### config.mk
export PLATFORM = asap7
export DESIGN_NAME = data_path_param
export DESIGN_NICKNAME = d
export VERILOG_FILES = /design/src/rtl/data_path_param.sv
export SDC_FILE = /design/constraint.sdc
export NUM_CORES = 1
export LEC_CHECK = 0
export BUFFER_PORTS_ARGS = -buffer_cell BUFx2_ASAP7_75t_R
export CAP_MARGIN = 25
export CORE_MARGIN = 0.5
export CORE_UTILIZATION = 35
export CORNER = TC
export DETAILED_ROUTE_END_ITERATION = 7
export GPL_TIMING_DRIVEN = 0
export PLACE_DENSITY = 0.56
export SLEW_MARGIN = 40
export SYNTH_ARGS = -nofsm -noshare
export SYNTH_HDL_FRONTEND = slang
export SYNTH_SLANG_ARGS = --single-unit
### constraint.sdc
# times in ps, capacitances in fF
create_clock -name clk -period 1670 [get_ports clk]
set_input_delay 417.5 -clock clk [delete_from_list [all_inputs] [get_ports clk]]
set_output_delay 417.5 -clock clk [all_outputs]
set_load 1 [all_outputs]
### src/rtl/data_path_param.sv
// rtl/data_path_param.sv - parameterised load/store datapath: IR, decode, 4-entry register file, ALU, flags, PC
package k_and_s_pkg;
    typedef enum logic [3:0] {
        I_NOP,
        I_BRANCH,
        I_BZERO,
        I_BNEG,
        I_BNNEG,
        I_BNZERO,
        I_LOAD,
        I_STORE,
        I_MOVE,
        I_ADD,
        I_SUB,
        I_AND,
        I_OR,
        I_HALT
    } decoded_instruction_type;
endpackage

module data_path_param
    import k_and_s_pkg::*;
#(
    parameter int DATA_W   = 16,
    parameter bit SAT_MODE = 1'b0
) (
    input  logic                    clk,
    input  logic                    rst_n,
    input  logic                    branch,
    input  logic                    pc_enable,
    input  logic                    ir_enable,
    input  logic                    addr_sel,
    input  logic                    c_sel,
    input  logic                    write_reg_enable,
    input  logic                    flags_reg_enable,
    input  logic [1:0]              operation,
    input  logic [DATA_W-1:0]       data_in,
    output decoded_instruction_type decoded_instruction,
    output logic                    zero_op,
    output logic                    neg_op,
    output logic                    unsigned_overflow,
    output logic                    signed_overflow,
    output logic [4:0]              ram_addr,
    output logic [DATA_W-1:0]       data_out
);

    localparam logic [DATA_W-1:0] SAT_MAX = {1'b0, {(DATA_W-1){1'b1}}};
    localparam logic [DATA_W-1:0] SAT_MIN = {1'b1, {(DATA_W-1){1'b0}}};

    logic [15:0]       ir;
    logic [4:0]        pc;
    logic [DATA_W-1:0] regs [4];

    logic [1:0]        a_addr;
    logic [1:0]        b_addr;
    logic [1:0]        c_addr;
    logic [4:0]        mem_addr;

    logic [DATA_W-1:0] bus_a;
    logic [DATA_W-1:0] bus_b;
    logic [DATA_W-1:0] bus_c;
    logic [DATA_W:0]   sum_ext;
    logic [DATA_W:0]   diff_ext;
    logic [DATA_W-1:0] alu_raw;
    logic [DATA_W-1:0] alu_result;
    logic              alu_uovf;
    logic              alu_sovf;

    logic              unused_ir_bit;
    assign unused_ir_bit = ir[7];

    always_comb begin
        decoded_instruction = I_NOP;
        a_addr   = 2'd0;
        b_addr   = 2'd0;
        c_addr   = 2'd0;
        mem_addr = 5'd0;
        case (ir[15:8])
            8'h01: begin decoded_instruction = I_BRANCH; mem_addr = ir[4:0]; end
            8'h02: begin decoded_instruction = I_BZERO;  mem_addr = ir[4:0]; end
            8'h03: begin decoded_instruction = I_BNEG;   mem_addr = ir[4:0]; end
            8'h0A: begin decoded_instruction = I_BNNEG;  mem_addr = ir[4:0]; end
            8'h0B: begin decoded_instruction = I_BNZERO; mem_addr = ir[4:0]; end
            8'h81: begin decoded_instruction = I_LOAD;  c_addr = ir[6:5]; mem_addr = ir[4:0]; end
            8'h82: begin decoded_instruction = I_STORE; a_addr = ir[6:5]; mem_addr = ir[4:0]; end
            8'h91: begin
                decoded_instruction = I_MOVE;
                a_addr = ir[1:0];
                b_addr = ir[1:0];
                c_addr = ir[3:2];
            end
            8'hA1, 8'hA2, 8'hA3, 8'hA4: begin
                case (ir[9:8])
                    2'b01:   decoded_instruction = I_ADD;
                    2'b10:   decoded_instruction = I_SUB;
                    2'b11:   decoded_instruction = I_AND;
                    default: decoded_instruction = I_OR;
                endcase
                a_addr = ir[1:0];
                b_addr = ir[3:2];
                c_addr = ir[5:4];
            end
            8'hFF:   decoded_instruction = I_HALT;
            default: decoded_instruction = I_NOP;
        endcase
    end

    assign bus_a    = regs[a_addr];
    assign bus_b    = regs[b_addr];
    assign data_out = bus_a;

    assign sum_ext  = {1'b0, bus_a} + {1'b0, bus_b};
    assign diff_ext = {1'b0, bus_a} - {1'b0, bus_b};

    // Overflow direction always follows operand a's sign, for ADD and SUB alike.
    always_comb begin
        alu_raw  = '0;
        alu_uovf = 1'b0;
        alu_sovf = 1'b0;
        case (operation)
            2'b00: alu_raw = bus_a | bus_b;
            2'b01: begin
                alu_raw  = sum_ext[DATA_W-1:0];
                alu_uovf = sum_ext[DATA_W];
                alu_sovf = (bus_a[DATA_W-1] == bus_b[DATA_W-1]) &&
                           (sum_ext[DATA_W-1] != bus_a[DATA_W-1]);
            end
            2'b10: begin
                alu_raw  = diff_ext[DATA_W-1:0];
                alu_uovf = diff_ext[DATA_W];
                alu_sovf = (bus_a[DATA_W-1] != bus_b[DATA_W-1]) &&
                           (diff_ext[DATA_W-1] != bus_a[DATA_W-1]);
            end
            default: alu_raw = bus_a & bus_b;
        endcase
        alu_result = alu_raw;
        if (SAT_MODE && alu_sovf) begin
            alu_result = bus_a[DATA_W-1] ? SAT_MIN : SAT_MAX;
        end
    end

    assign bus_c    = c_sel ? data_in : alu_result;
    assign ram_addr = addr_sel ? pc : mem_addr;

    always_ff @(posedge clk or negedge rst_n) begin
        if (!rst_n) begin
            ir <= 16'd0;
        end else if (ir_enable) begin
            ir <= data_in[15:0];
        end
    end

    always_ff @(posedge clk or negedge rst_n) begin
        if (!rst_n) begin
            pc <= 5'd0;
        end else if (pc_enable) begin
            pc <= branch ? mem_addr : pc + 5'd1;
        end
    end

    always_ff @(posedge clk or negedge rst_n) begin
        if (!rst_n) begin
            for (int i = 0; i < 4; i++) begin
                regs[i] <= '0;
            end
        end else if (write_reg_enable) begin
            regs[c_addr] <= bus_c;
        end
    end

    always_ff @(posedge clk or negedge rst_n) begin
        if (!rst_n) begin
            zero_op           <= 1'b0;
            neg_op            <= 1'b0;
            unsigned_overflow <= 1'b0;
            signed_overflow   <= 1'b0;
        end else if (flags_reg_enable) begin
            zero_op           <= (alu_result == '0);
            neg_op            <= alu_result[DATA_W-1];
            unsigned_overflow <= alu_uovf;
            signed_overflow   <= alu_sovf;
        end
    end

endmodule

==> results, run 1 <==
- The flow ran to the end, and the final reports show no timing, DRC or antenna violations.
- Combinational cells account for 65.2% of the total power.
- For this block, wires on M2 add up to between 1500 and 2000 microns.
- The initial cell density of the core is 35.2%.
- TritonCTS built the clock tree.
- The detailed-routed wire length on M3 is 2000 microns.
- In this run switching power makes up 45.0% of total power.
- The worst setup path is launched from a register.
- The clock period could shrink to between 900 and 1000 ps.
- Between clock sinks in the finished design, the worst skew comes to about 6.8 ps.
- The critical path goes through INVx2 > OR4x1 > OA33x2 > BUFx4f > NAND2x2 > BUFx2 > AND2x2 > AOI221x1 > BUFx2 > BUFx2.
- The cell family with the largest share of critical-path delay is buffers and inverters.
- The clock slew at the register clock pins of the worst setup and hold paths is 27 ps.
- The setup slack after layout is roughly 730 ps.
- In this run the post-CTS setup repair buffer count came out at 0.
- For this run, design rule violations remaining after detail routing come to 0.
- The slew of the pin with the lowest slew margin is approximately 130 ps.
- The M4 routed wirelength is 331 microns.
- The leakage power is 108 nW.
- The largest single stage delay on the critical path is 91 ps.
- The detailed router finished its first iteration with just under 300 violations.
- The number of different library cells in the post-synthesis netlist is 53.
- The worst hold path class is register to register.
- Relative to the synthesized area, the layout overhead comes to 10.6%.
- Counting along the longest clock path gives a buffer depth of 2.
- The total power density per cell area is 2560 mW/mm^2.
- The net switching power is about 0.17 mW.
- Across all register-to-register paths, the minimum setup slack is 834 ps.
- The number of buffers and inverters on the critical path is 5.
- The via count of the first global-routing pass is between 9k and 10k.
- Buffers inserted to repair hold after CTS numbered 0.
- The maximum vdd drop is around 0.53 mV.
- The data arrival at the endpoint of the critical path is approximately 520 ps.
- Detailed placement ended at an HPWL of 3160 microns.
- The cell repeated most along the worst path is BUFx2_ASAP7_75t_R.
- The total number of placement rows is 72.
- Of the cells placed in the final design, the portion with a size suffix greater than 1 is 34.3%.
- The highest fanout seen on the critical path is 10.
- The final count of pins violating max slew is 0.
- The timing-limited maximum frequency is 1060 MHz.
- Summed over its instances, the top area cell type makes up roughly 25% of the synthesized netlist area.
- The count of fill cells added during filler insertion is a little under 2k.
- The largest area contributor in the synthesized netlist is DFFASRHQNx1_ASAP7_75t_R.
- The M4 track demand over resource is 1.80%.
- The number of sinks handled by clock tree synthesis is ~90.
- The number of gates resized after cts is 0.
- The post-layout net count is 1,231.
- In the global route stage, M3 resource usage came out at 23.6%.
- The total global routing overflow is 0.
- The average footprint of a synthesized cell is 0.126 sq um.
- The number of buffers created by CTS is 9.
- Of the available clock period, the critical path in the final layout requires 56.4%.
- The most congested layer reported by global routing is M2.
- The first global-routing pass estimated 5780 microns of wire.
- By startpoint and endpoint, the worst setup path is classified as register to primary output.
- In this run the number of H-tree levels came out at 3.
- The clock group share of total power is 10.3%.
- The via count of the routed design is 11.5k.
- The gate count after technology mapping is 1,052.
- Cell internal power was estimated by the tool at 0.207 mW.
- The count of synthesis-stage warnings from yosys is 1.
- By area the synthesized netlist is led by DFFASRHQNx1_ASAP7_75t_R, AO21x1_ASAP7_75t_R, NOR2x1_ASAP7_75t_R.
- The mapped netlist covers ~130 sq um.
- The most common cell after layout, fill and taps aside is AO21x1_ASAP7_75t_R.
- The final total negative setup slack is 0 ps.
- The die covers between 400 and 500 sq um.
- The final setup violation count is 0.
- The final-report hold violation count is 0.
- The core region is about 380 sq um.
- Dividing the detail-routed wire length by the instance count gives 2.99 microns.
- At the later pin of the worst-skew pair, clock insertion delay measures 70 ps.
- The cell at the slowest stage of the critical path is DFFASRHQNx1_ASAP7_75t_R.
- Headroom to the max-slew limit came out at 58.1%.
- Setup repair after global routing left no endpoint under its margin.
- The library cell used as clock root buffer is BUFx4_ASAP7_75t_R.
- The number of nets still failing antenna checks after routing is 0.
- Global routing used about 28% of the available M2 tracks.
- The count of inserted antenna diode cells is 0.
- The max-capacitance violation count is 0.
- The pre-antenna-repair detailed-routing pass consisted of 6 iterations.
- The top-level port count is 56.
- The worst hold slack across all endpoints is around 57 ps.
- The number of vias per cell after detailed routing is 8.50.
- The critical path capture point type is a primary output.
- STA puts the critical path data required time at 1253 ps.
- In the layout the commonest cells are AO21x1_ASAP7_75t_R, NOR2x1_ASAP7_75t_R, BUFx2_ASAP7_75t_R.
- The final layout contains routed wiring with a total length of between 4000 and 5000 microns.
- The overall global routing resource usage is 11.5%.
- Summing the sequential cell areas from Yosys gives 25.1% of the chip area.
- The count of buffers added on input and output ports is 49.
- The post-placement worst setup slack is 743 ps.
- The vertical die dimension is between 20 and 25 microns.
- The weighted congestion at the end of routability-driven global placement is 0.616.
- Synthesis inferred 88 register bits.
- The die width is 20.5 microns.
- Sequential cells account for 24.5% of the total power.
- Entering global routing, the biggest net connects 40 pins.
## cells in the mapped netlist (all sizes together)
cell type	number
AO32	4
NOR3	8
OA22	4
FA	3
AND3	56
OA211	15
AOI211	14
NOR2	94
AO221	30
AO211	14
MAJ	20
OR5	6
OAI21	25
AND2	63
AND5	4
INV	56
OAI22	6
OA222	1
TIEHI	1
BUF	65
XNOR2	20
NAND2	48
OR3	39
AOI21	32
AO21	143
NAND3	2
OR4	14
OA31	3
XOR2	3
AO33	3
DFFASRHQN	88
OA33	4
AO22	12
OA221	2
OR2	34
AND4	20
OA21	71
AOI22	12
AO31	7
AOI221	6
## area by class of cell
type / count / area, sq um / area share, %
plain buffers: 65 / 5.31 / 3.61
clock buffers: 11 / 1.33 / 0.903
clock inverters: 4 / 0.321 / 0.218
inverters: 56 / 2.65 / 1.81
multi-input cells: 842 / 91.5 / 62.3
flip-flops and latches: 88 / 33.4 / 22.7
well taps: 144 / 4.20 / 2.86
tie cells: 88 / 3.85 / 2.62
repair buffers: 51 / 4.37 / 2.98
## final timing paths
check / from / to / depth (start not counted)
worst min register to register: zero_op$_DFFE_PN0P_ / zero_op$_DFFE_PN0P_ / 1
max in group asynchronous: rst_n / regs[8]$_DFFE_PN0P_ / 3
worst max-delay path: ir[9]$_DFFE_PN0P_ / data_out[11] / 10
worst min-delay path: zero_op$_DFFE_PN0P_ / zero_op$_DFFE_PN0P_ / 1
min in group asynchronous: rst_n / unsigned_overflow$_DFFE_PN0P_ / 1
worst max register to register: ir[14]$_DFFE_PN0P_ / regs[47]$_DFFE_PN0P_ / 23
## per-stage QoR
step | std cells | utilization, % | area (sq um) | power (mW)
CTS | 1349 | 38.9 | 147 | 0.375
global route | 1349 | 38.9 | 147 | 0.389
finish | 1349 | 38.9 | 147 | 0.376
detailed placement | 1334 | 38.4 | 145 | 0.336
global placement | 1332 | 38.2 | 144 | 0.336
floorplan | 1139 | - | 137 | 0.297
## kinds of logic after synthesis
kind of cell	synth area share [%]
AOI/OAI and AO/OA	36.6
and+or+nand+nor	27.0
buffers and inverters	5.99
DFF	25.1
xor gates and xnor gates	2.79
adders and majority gates	2.44
other	0.0329
## flip-flops by register name, summed over array words and instances, names as in the netlist
name and cells:
zero_op 1, unsigned_overflow 1, pc 5, regs 64
signed_overflow 1, ir 15, neg_op 1
## routing by layer
layer	part of all wire [%]	vias up
M7	0	-
M6	0	0
M5	1.8	0
M4	8.2	72
M3	50	704
M2	40	6633
M1	-	4064
## power by group through the flow
stage	Combinational (mW)	Clock (mW)	Sequential, mW
finish	0.245	0.0387	0.0920
global route	0.255	0.0415	0.0929
CTS	0.244	0.0394	0.0915
detailed placement	0.243	0	0.0933
global placement	0.242	0	0.0936
floorplan	0.208	0	0.0899
(Power assumes the default switching activity.)
==> inputs of run 2 (changes only) <==
Settings changed: PLACE_DENSITY 0.56 to 0.58.
Clock period 1670 ps to 860 ps, I/O delays scaled along.
==> run 2 against run 1 <==
Clock-buffer cell count grew 2. Setup slack lost 710 ps. Wire length is 1.6% lower. Die area stayed put. Via count decreased by 0.80%. Core utilization rose by 0.069 points. Register-to-register slack worse by 810 ps. Hold slack improved by 0.83 ps. Power is 95% higher. Largest power group unchanged.
==> results, run 2 (synthesized netlist as in run 1, its figures left out) <==
- In the final layout, the registers with the most flip-flops are regs x64, ir x15, pc x5.
- The critical path required time is 909 ps (-344 ps).
- The path with the worst hold slack has its endpoint at zero_op$_DFFE_PN0P_.
- The final-report hold violation count is 0 (unchanged).
- The post-placement worst setup slack was 42.4 ps (-701 ps).
- The worst slew slack as a fraction of its limit is 59.8% (+1.7 points).
- The detailed-route wire length per cell is 2.94 microns (-1.5%).
- The flip-flop count of the largest register after layout came to 64 (unchanged).
- The number of gates resized after cts came to 0 (unchanged).
- The setup slack of the most critical reg-to-reg path was 20 ps (-814 ps).
- Ranked by flip-flop count, first place goes to regs.
- The worst hold slack across all endpoints is 57.6 ps (+0.829 ps).
- The most common cell after layout, fill and taps aside is AO21x1_ASAP7_75t_R.
- The number of vias per cell after detailed routing is 8.44 (-0.73%).
- The leakage power is 109 nW (+0.46%).
- The vertical die dimension is 20.5 microns (unchanged).
- The data arrival at the endpoint of the critical path is 888 ps (+364 ps).
- The number of DRC violations after detailed-routing iteration 0 was 326 (+11%).
- The count of H-tree levels built during CTS is 3 (unchanged).
- The top-level port count is 56 (unchanged).
- The number of standard cells in the final layout excluding fillers is 1,348 (-0.074%).
- The total power density per cell area is 4990 mW/mm^2 (+95%).
- The total global routing overflow was 0 (unchanged).
- The worst-case reg-to-reg path depth came to 23 (unchanged).
- The highest fanout seen on the critical path is 10 (unchanged).
- The die width is 20.5 microns (unchanged).
- The area of the die is 420 sq um (unchanged).
- The period utilization is between 90 and 100%.
- The net switching power is 0.326 mW (+92%).
- The fraction of layout instances using a drive strength above 1 is 34.2% (-0.055 points).
- The internal cell power is 0.409 mW (+98%).
- The post-route minimum period is 840 ps.
- The setup slack after layout is 20.3 ps (-708 ps).
- The via count of the routed design is 11.4k (-0.80%).
- The number of nets still failing antenna checks after routing is 0 (unchanged).
- In this run the worst hold path is classified as register to register.
- The final count of pins violating max slew is 0 (unchanged).
- The net switching fraction of the power was 44.3% (-0.66 points).
- The launch point of the worst reg-to-reg path is ir[14]$_DFFE_PN0P_.
- The area growth from synthesis to final layout is 10.8%.
- The count of fill cells added during filler insertion is 1,864 (-4.0%).
- The weighted congestion at the end of routability-driven global placement is 0.606 (-1.6%).
- The area of the placeable core was 378 sq um (unchanged).
- The pin count of the biggest net entering global routing is 42 (+5.0%).
- STA classifies the critical path endpoint as a register.
- The part of the power in registers was 24.3% (-0.2 points).
- The insertion delay to the later sink of the worst-skew pair is 69 ps (about the same).
- The count of inserted antenna diode cells is 0 (unchanged).
- The clock group share of total power is 11.1% (+0.8 points).
- In the layout the commonest cells are AO21x1_ASAP7_75t_R, NOR2x1_ASAP7_75t_R, BUFx2_ASAP7_75t_R.
- The post-layout net count is 1,231 (unchanged).
- In this run the most critical hold path is launched from zero_op$_DFFE_PN0P_.
- The post-route clock skew is 7.20 ps (+0.419 ps).
- The total number of placement rows is 72 (unchanged).
- The worst hold path depth is 1 (unchanged).
- The first-pass GRT wire length is 5730 microns (-0.85%).
- The clock slew at the register clock pins of the worst setup and hold paths is 28 ps (about the same).
- The type of element launching the critical path is a register.
- The slew of the pin with the lowest slew margin came to 129 ps (-5.46 ps).
- The number of sinks handled by clock tree synthesis is 88 (unchanged).
- The cell sitting at the root of the clock tree is a BUFx4_ASAP7_75t_R.
- The max-capacitance violation count is 0 (unchanged).
- The final total negative setup slack was 0 ps (unchanged).
- The iteration count of the initial detailed-routing pass is 4 (-2).
- The total non-filler cell area in the finished layout is 147 sq um (+0.18%).
- The overall global routing resource usage was 11.3% (-0.18 points).
- The estimated wirelength of the detail-placed design was 3140 microns (-0.66%).
- The via count of the first global-routing pass came to 9,610 (+1.1%).
- The initial cell density of the core came to 35.2% (unchanged).
- The maximum vdd drop is 1.24 mV (+130%).
- The maximum buffer depth of the clock tree is 2 (unchanged).
- In this run the critical register-to-register path is captured at regs[15]$_DFFE_PN0P_.
- The worst setup path is of the register to register kind.
- The run finished with clean final reports.
- The total placed cells including tap cells came to 1,334 (unchanged).
- The post-route DRC violation count is 0 (unchanged).
- The number of buffers inserted by hold repair at cts is 0 (unchanged).
- For this run, the top clock speed supported by timing is 1190 MHz.
- The relative contribution of combinational cells to total power came to 64.6% (-0.6 points).
- The final setup violation count is 0 (unchanged).
- The final routed wirelength across all metal layers came to 3960 microns (-1.6%).
- Setup repair after global routing left no endpoint under its margin.
- The number of buffers created by CTS is 9 (unchanged).
- The cell area after placement is 145 sq um (about the same).
- The quantity of I/O buffers inserted on ports is 49 (unchanged).
- TritonCTS built the clock tree.
- The post-CTS repair timing setup buffer count is 0 (unchanged).
## run 2: stage by stage
step                      total power [mW]  utilization (%)
after floorplan                      0.577                -
after global placement               0.648             38.2
after detailed placement             0.651             38.5
after CTS                            0.731             39.0
after global routing                 0.759             39.0
final                                0.735             39.0
## run 2: area by class of cell
cell class	count	area, sq um	share of cell area [%]
clock inverters	1	0.0875	0.0594
inverters	56	2.65	1.80
well taps	144	4.20	2.85
tie cells	88	3.85	2.61
flip-flops and latches	88	33.4	22.7
clock buffers	13	1.71	1.16
multi-input cells	842	91.5	62.2
plain buffers	65	5.31	3.61
repair buffers	51	4.49	3.05
## run 2: power groups by stage
| stage | logic (mW) | clock network [mW] | registers [mW] |
|---|---|---|---|
| 6_report | 0.475 | 0.0816 | 0.178 |
| 3_5_place_dp | 0.470 | 0 | 0.181 |
| 2_1_floorplan | 0.403 | 0 | 0.174 |
| 5_1_grt | 0.494 | 0.0860 | 0.180 |
| 3_3_place_gp | 0.467 | 0 | 0.181 |
| 4_1_cts | 0.471 | 0.0825 | 0.178 |
## run 2: metal layers
layer / up-vias / wire (microns) / track usage [%]
M7: - / 0 / 0
M6: 0 / 0 / 0
M5: 2 / 60 / 1.70
M4: 75 / 364 / 2.43
M3: 691 / 2030 / 23.9
M2: 6550 / 1500 / 26.6
M1: 4063 / - / -
## run 2: critical path, stage by stage, from the launching register on
cell and delay [ps]:
DFFASRHQNx1_ASAP7_75t_R 81, INVx1_ASAP7_75t_R 30, OR4x1_ASAP7_75t_R 51, OR3x1_ASAP7_75t_R 34
BUFx3_ASAP7_75t_R 26, OAI21x1_ASAP7_75t_R 50, BUFx3_ASAP7_75t_R 49, BUFx3_ASAP7_75t_R 38
AOI211x1_ASAP7_75t_R 31, AO211x2_ASAP7_75t_R 34, NAND2x1_ASAP7_75t_R 27, AND4x1_ASAP7_75t_R 43
AND2x2_ASAP7_75t_R 23, AO21x1_ASAP7_75t_R 28, MAJx2_ASAP7_75t_R 31, AO21x1_ASAP7_75t_R 29
FAx1_ASAP7_75t_R 55, NOR2x1_ASAP7_75t_R 15, AO21x1_ASAP7_75t_R 20, AOI22x1_ASAP7_75t_R 11
OA21x2_ASAP7_75t_R 28, NAND2x1_ASAP7_75t_R 14, OA21x2_ASAP7_75t_R 35, AO21x1_ASAP7_75t_R 24
## run 2: how the worst max path moves through the flow
stage                                  start                   end  slack, ps  cells after the start
final                     ir[14]$_DFFE_PN0P_  regs[15]$_DFFE_PN0P_         20                     23
after global routing       ir[9]$_DFFE_PN0P_  regs[15]$_DFFE_PN0P_          4                     23
after CTS                  ir[9]$_DFFE_PN0P_  regs[15]$_DFFE_PN0P_         35                     23
after detailed placement   ir[9]$_DFFE_PN0P_  regs[47]$_DFFE_PN0P_         42                     23
after global placement     ir[9]$_DFFE_PN0P_  regs[47]$_DFFE_PN0P_         44                     23
after floorplan            ir[9]$_DFFE_PN0P_  regs[63]$_DFFE_PN0P_        134                     23
==> inputs of run 3 (changes only) <==
Settings changed: ABC_AREA from default to 1, PLACE_DENSITY 0.58 to 0.57.
==> run 3 against run 2 <==
Critical path depth down 1. Non-clock buffer count down 10. Clock skew up 0.78 ps. First-iteration DRC count down 43%. Core utilization up 0.13 points. Die area up 10%. Combinational power down 11%. Global-route usage down 0.50 points. Setup slack better by 69 ps.
==> results, run 3 <==
- The flow ran to the end, and the final reports show no timing, DRC or antenna violations.
- The initial cell density of the core is 35.6% (+0.38 points).
- The launch point of the worst reg-to-reg path is ir[11]$_DFFE_PN0P_.
- The worst slew slack as a fraction of its limit is 64.3% (+4.5 points).
- The worst-case reg-to-reg path depth is 22 (-4.3%).
- The detailed-route wire length per cell is 2.56 microns (-13%).
- The leakage power is 117 nW (+8.0%).
- The post-synthesis async set-or-reset flop share came to 100% (unchanged).
- The final core area utilization is 39.1% (+0.13 points).
- TritonCTS built the clock tree.
- The worst hold path depth is 1 (unchanged).
- The post-layout net count came to 1,462 (+19%).
- The data arrival at the endpoint of the critical path is 821 ps (-67 ps).
- The largest total area in the synthesized netlist belongs to DFFASRHQNx1_ASAP7_75t_R.
- The dominant combinational cell family by area after synthesis is simple AND/OR/NAND/NOR gates.
- The area share of fa/ha/maj cells after synthesis came to 0.863% (-1.6 points).
- The fraction of layout instances using a drive strength above 1 came to 18.9% (-15 points).
- The timing-limited maximum frequency is 1300 MHz (+8.9%).
- NOR2x1_ASAP7_75t_R is the most common cell in the netlist.
- The clock slew at the register clock pins of the worst setup and hold paths is 33 ps (+5 ps).
- The first-pass GRT wire length came to 6030 microns (+5.3%).
- The net switching fraction of the power is 51.7% (+7.4 points).
- The final total negative setup slack is 0 ps (unchanged).
- The cell area after placement is 160 sq um (+9.8%).
- The final setup violation count is 0 (unchanged).
- The worst hold path class is register to register.
- The number of sinks handled by clock tree synthesis is 88 (unchanged).
- The most common cell after layout, fill and taps aside is NOR2x1_ASAP7_75t_R.
- The number of gates resized after cts is 0 (unchanged).
- The worst setup path is launched from a register.
- In the layout the commonest cells are NOR2x1_ASAP7_75t_R, NAND2x1_ASAP7_75t_R, INVx1_ASAP7_75t_R.
- The critical path startpoint is ir[11]$_DFFE_PN0P_.
- The post-route minimum period is 771 ps (-68.8 ps).
- The flip-flop count of the largest register after layout came to 64 (unchanged).
- The via count of the first global-routing pass is 10.2k (+6.0%).
- The quantity of I/O buffers inserted on ports is 52 (+6.1%).
- The post-route DRC violation count is 0 (unchanged).
- The internal cell power is 0.317 mW (-23%).
- The worst hold slack across all endpoints is 58.5 ps (+0.943 ps).
- The gate count after technology mapping came to 1,280 (+22%).
- The pin count of the biggest net entering global routing is 35 (-17%).
- The die width came to 21.5 microns (+4.9%).
- The critical path capture point type is a register.
- The total power density per cell area is 4060 mW/mm^2 (-19%).
- The overall global routing resource usage is 10.8% (-0.50 points).
- The total number of placement rows was 75 (+4.2%).
- The total global routing overflow is 0 (unchanged).
- Relative to the synthesized area, the layout overhead comes to 9.93%.
- The total non-filler cell area in the finished layout came to 162 sq um (+9.7%).
- The post-CTS repair timing setup buffer count was 0 (unchanged).
- The vertical die dimension is 21.5 microns (+4.9%).
- The slew of the pin with the lowest slew margin is 114 ps (-14.4 ps).
- The total placed cells including tap cells is 1,571 (+18%).
- The highest fanout seen on the critical path is 10 (unchanged).
- The synthesized-area fraction occupied by ao, oa, aoi and oai cells is 31.1% (-5.5 points).
- The xor and xnor fraction of the mapped netlist area is 2.51% (-0.28 points).
- The type of the worst setup path is register to register.
- The maximum buffer depth of the clock tree is 2 (unchanged).
- The weighted congestion at the end of routability-driven global placement is 0.614 (+1.4%).
- The net switching power is 0.340 mW (+4.3%).
- The via count of the routed design was 11.7k (+3.1%).
- The top register by number of flip-flops is regs.
- The number of buffers created by CTS is 9 (unchanged).
- The final routed wirelength across all metal layers came to 4060 microns (+2.5%).
- The relative contribution of combinational cells to total power was 64.2% (-0.4 points).
- After synthesis, the cell types taking the most area are DFFASRHQNx1_ASAP7_75t_R, NOR2x1_ASAP7_75t_R, AOI21x1_ASAP7_75t_R.
- The critical path required time is 910 ps (+2 ps).
- The number of buffers inserted by hold repair at cts was 0 (unchanged).
- The max-capacitance violation count is 0 (unchanged).
- The number of nets still failing antenna checks after routing is 0 (unchanged).
- The final-report hold violation count came to 0 (unchanged).
- The clock group share of total power was 11.6% (+0.5 points).
- The maximum vdd drop is 1.37 mV (+11%).
- The top-level port count came to 56 (unchanged).
- The count of H-tree levels built during CTS is 3 (unchanged).
- The area of the die is 462 sq um (+10%).
- The average footprint of a synthesized cell is 0.115 sq um (-9.1%).
- The critical path ends at regs[63]$_DFFE_PN0P_.
- Ranked by instance count, the synthesized netlist is headed by NOR2x1_ASAP7_75t_R, NAND2x1_ASAP7_75t_R, INVx1_ASAP7_75t_R.
- The largest registers in the layout are regs x64, ir x15, pc x5.
- The area of the placeable core came to 413 sq um (+9.4%).
- The number of vias per cell after detailed routing is 7.40 (-12%).
- The number of DRC violations after detailed-routing iteration 0 is 185 (-43%).
- The root buffer cell chosen for the clock tree is BUFx4_ASAP7_75t_R.
- The part of the power in registers came to 24.2% (about the same).
- The number of register bits inferred by synthesis is 88 (unchanged).
- The number of different library cells in the post-synthesis netlist is 39 (-26%).
- The setup slack of the most critical reg-to-reg path is 89 ps (+69 ps).
- The combined area of all synthesized cells came to 147 sq um (+11%).
- The estimated wirelength of the detail-placed design is 3310 microns (+5.5%).
- The number of standard cells in the final layout excluding fillers is 1,587 (+18%).
- The worst register-to-register path ends at regs[63]$_DFFE_PN0P_.
- The count of synthesis-stage warnings from yosys is 1 (unchanged).
- The fraction of synthesized cell area taken by the top area cell type is 22.7% (-2.4 points).
- The post-route clock skew is 7.98 ps (+0.777 ps).
- The fraction of the mapped netlist area in simple logic gates is 34.9% (+7.9 points).
- The top flip-flop cell by instance count after synthesis is DFFASRHQNx1_ASAP7_75t_R.
- The count of inserted antenna diode cells is 0 (unchanged).
- The iteration count of the initial detailed-routing pass is 4 (unchanged).
- The insertion delay to the later sink of the worst-skew pair is 72 ps (+2 ps).
- Setup repair after global routing left no endpoint under its margin.
- The final count of pins violating max slew was 0 (unchanged).
- The sequential share of the synthesized area is 22.7% (-2.4 points).
- The period utilization is 89.6% (-8.0 points).
==> run 3: kinds of logic (layout without fill, tap and decap cells) <==
logic type,after synthesis,count (layout)
other cells,1,88
compound gates,413,413
xor+xnor,23,23
fa+ha+maj,8,8
buf+inv,214,284
flops,88,88
simple gates,533,533
==> run 3: power by group through the flow <==
stage / combinational [mW] / clock (mW) / sequential, mW
2_1_floorplan: 0.362 / 0 / 0.156
3_3_place_gp: 0.417 / 0 / 0.162
3_5_place_dp: 0.420 / 0 / 0.162
4_1_cts: 0.421 / 0.0776 / 0.158
5_1_grt: 0.442 / 0.0809 / 0.160
6_report: 0.421 / 0.0763 / 0.159
==> run 3: final cells by class <==
| type | count | area, sq um |
|---|---|---|
| buffer | 52 | 4.43 |
| clock buffer | 11 | 1.27 |
| clock inverter | 5 | 0.671 |
| fill | 2202 | 252 |
| inverter | 162 | 7.22 |
| multi-input combinational | 977 | 102 |
| sequential | 88 | 33.4 |
| tap | 150 | 4.37 |
| tie | 88 | 3.85 |
| timing repair buffer | 54 | 4.48 |
==> run 3: how the worst min path moves through the flow <==
stage | start | to | slack (ps)
after floorplan | unsigned_overflow$_DFFE_PN0P_ | unsigned_overflow$_DFFE_PN0P_ | 56
after global placement | signed_overflow$_DFFE_PN0P_ | signed_overflow$_DFFE_PN0P_ | 59
after detailed placement | unsigned_overflow$_DFFE_PN0P_ | unsigned_overflow$_DFFE_PN0P_ | 59
after CTS | signed_overflow$_DFFE_PN0P_ | signed_overflow$_DFFE_PN0P_ | 59
after global routing | signed_overflow$_DFFE_PN0P_ | signed_overflow$_DFFE_PN0P_ | 60
final | unsigned_overflow$_DFFE_PN0P_ | unsigned_overflow$_DFFE_PN0P_ | 59
==> run 3: per-stage QoR <==
stage	power (mW)	setup slack [ps]
after detailed placement	0.582	106
after CTS	0.657	104
after global placement	0.579	109
final	0.656	89.1
after floorplan	0.518	207
after global routing	0.684	66.2
==> run 3: metal layers <==
layer	vias up	wire, microns	track usage [%]
M1	4343	-	-
M2	6645	1660	26.9
M3	666	2020	22.0
M4	83	308	1.71
M5	0	70	1.73
M6	0	0	0
M7	-	0	0
==> run 3: critical path, stage by stage, from the launching register on <==
cell and delay [ps]:
DFFASRHQNx1_ASAP7_75t_R 92, NAND2x2_ASAP7_75t_R 30, INVx1_ASAP7_75t_R 21, NAND2x1_ASAP7_75t_R 17
AOI21x1_ASAP7_75t_R 31, OAI21x1_ASAP7_75t_R 63, NAND2x2_ASAP7_75t_R 49, BUFx4f_ASAP7_75t_R 43
NAND2x1_ASAP7_75t_R 25, AOI21x1_ASAP7_75t_R 18, NOR2x1_ASAP7_75t_R 20, NAND2x1_ASAP7_75t_R 22
NAND2x1_ASAP7_75t_R 29, NOR2x1_ASAP7_75t_R 26, AOI21x1_ASAP7_75t_R 26, NOR2x1_ASAP7_75t_R 26
NOR2x1_ASAP7_75t_R 21, OAI21x1_ASAP7_75t_R 21, FAx1_ASAP7_75t_R 42, OA22x2_ASAP7_75t_R 31
NAND3x1_ASAP7_75t_R 33, AOI21x1_ASAP7_75t_R 30, AOI21x1_ASAP7_75t_R 19
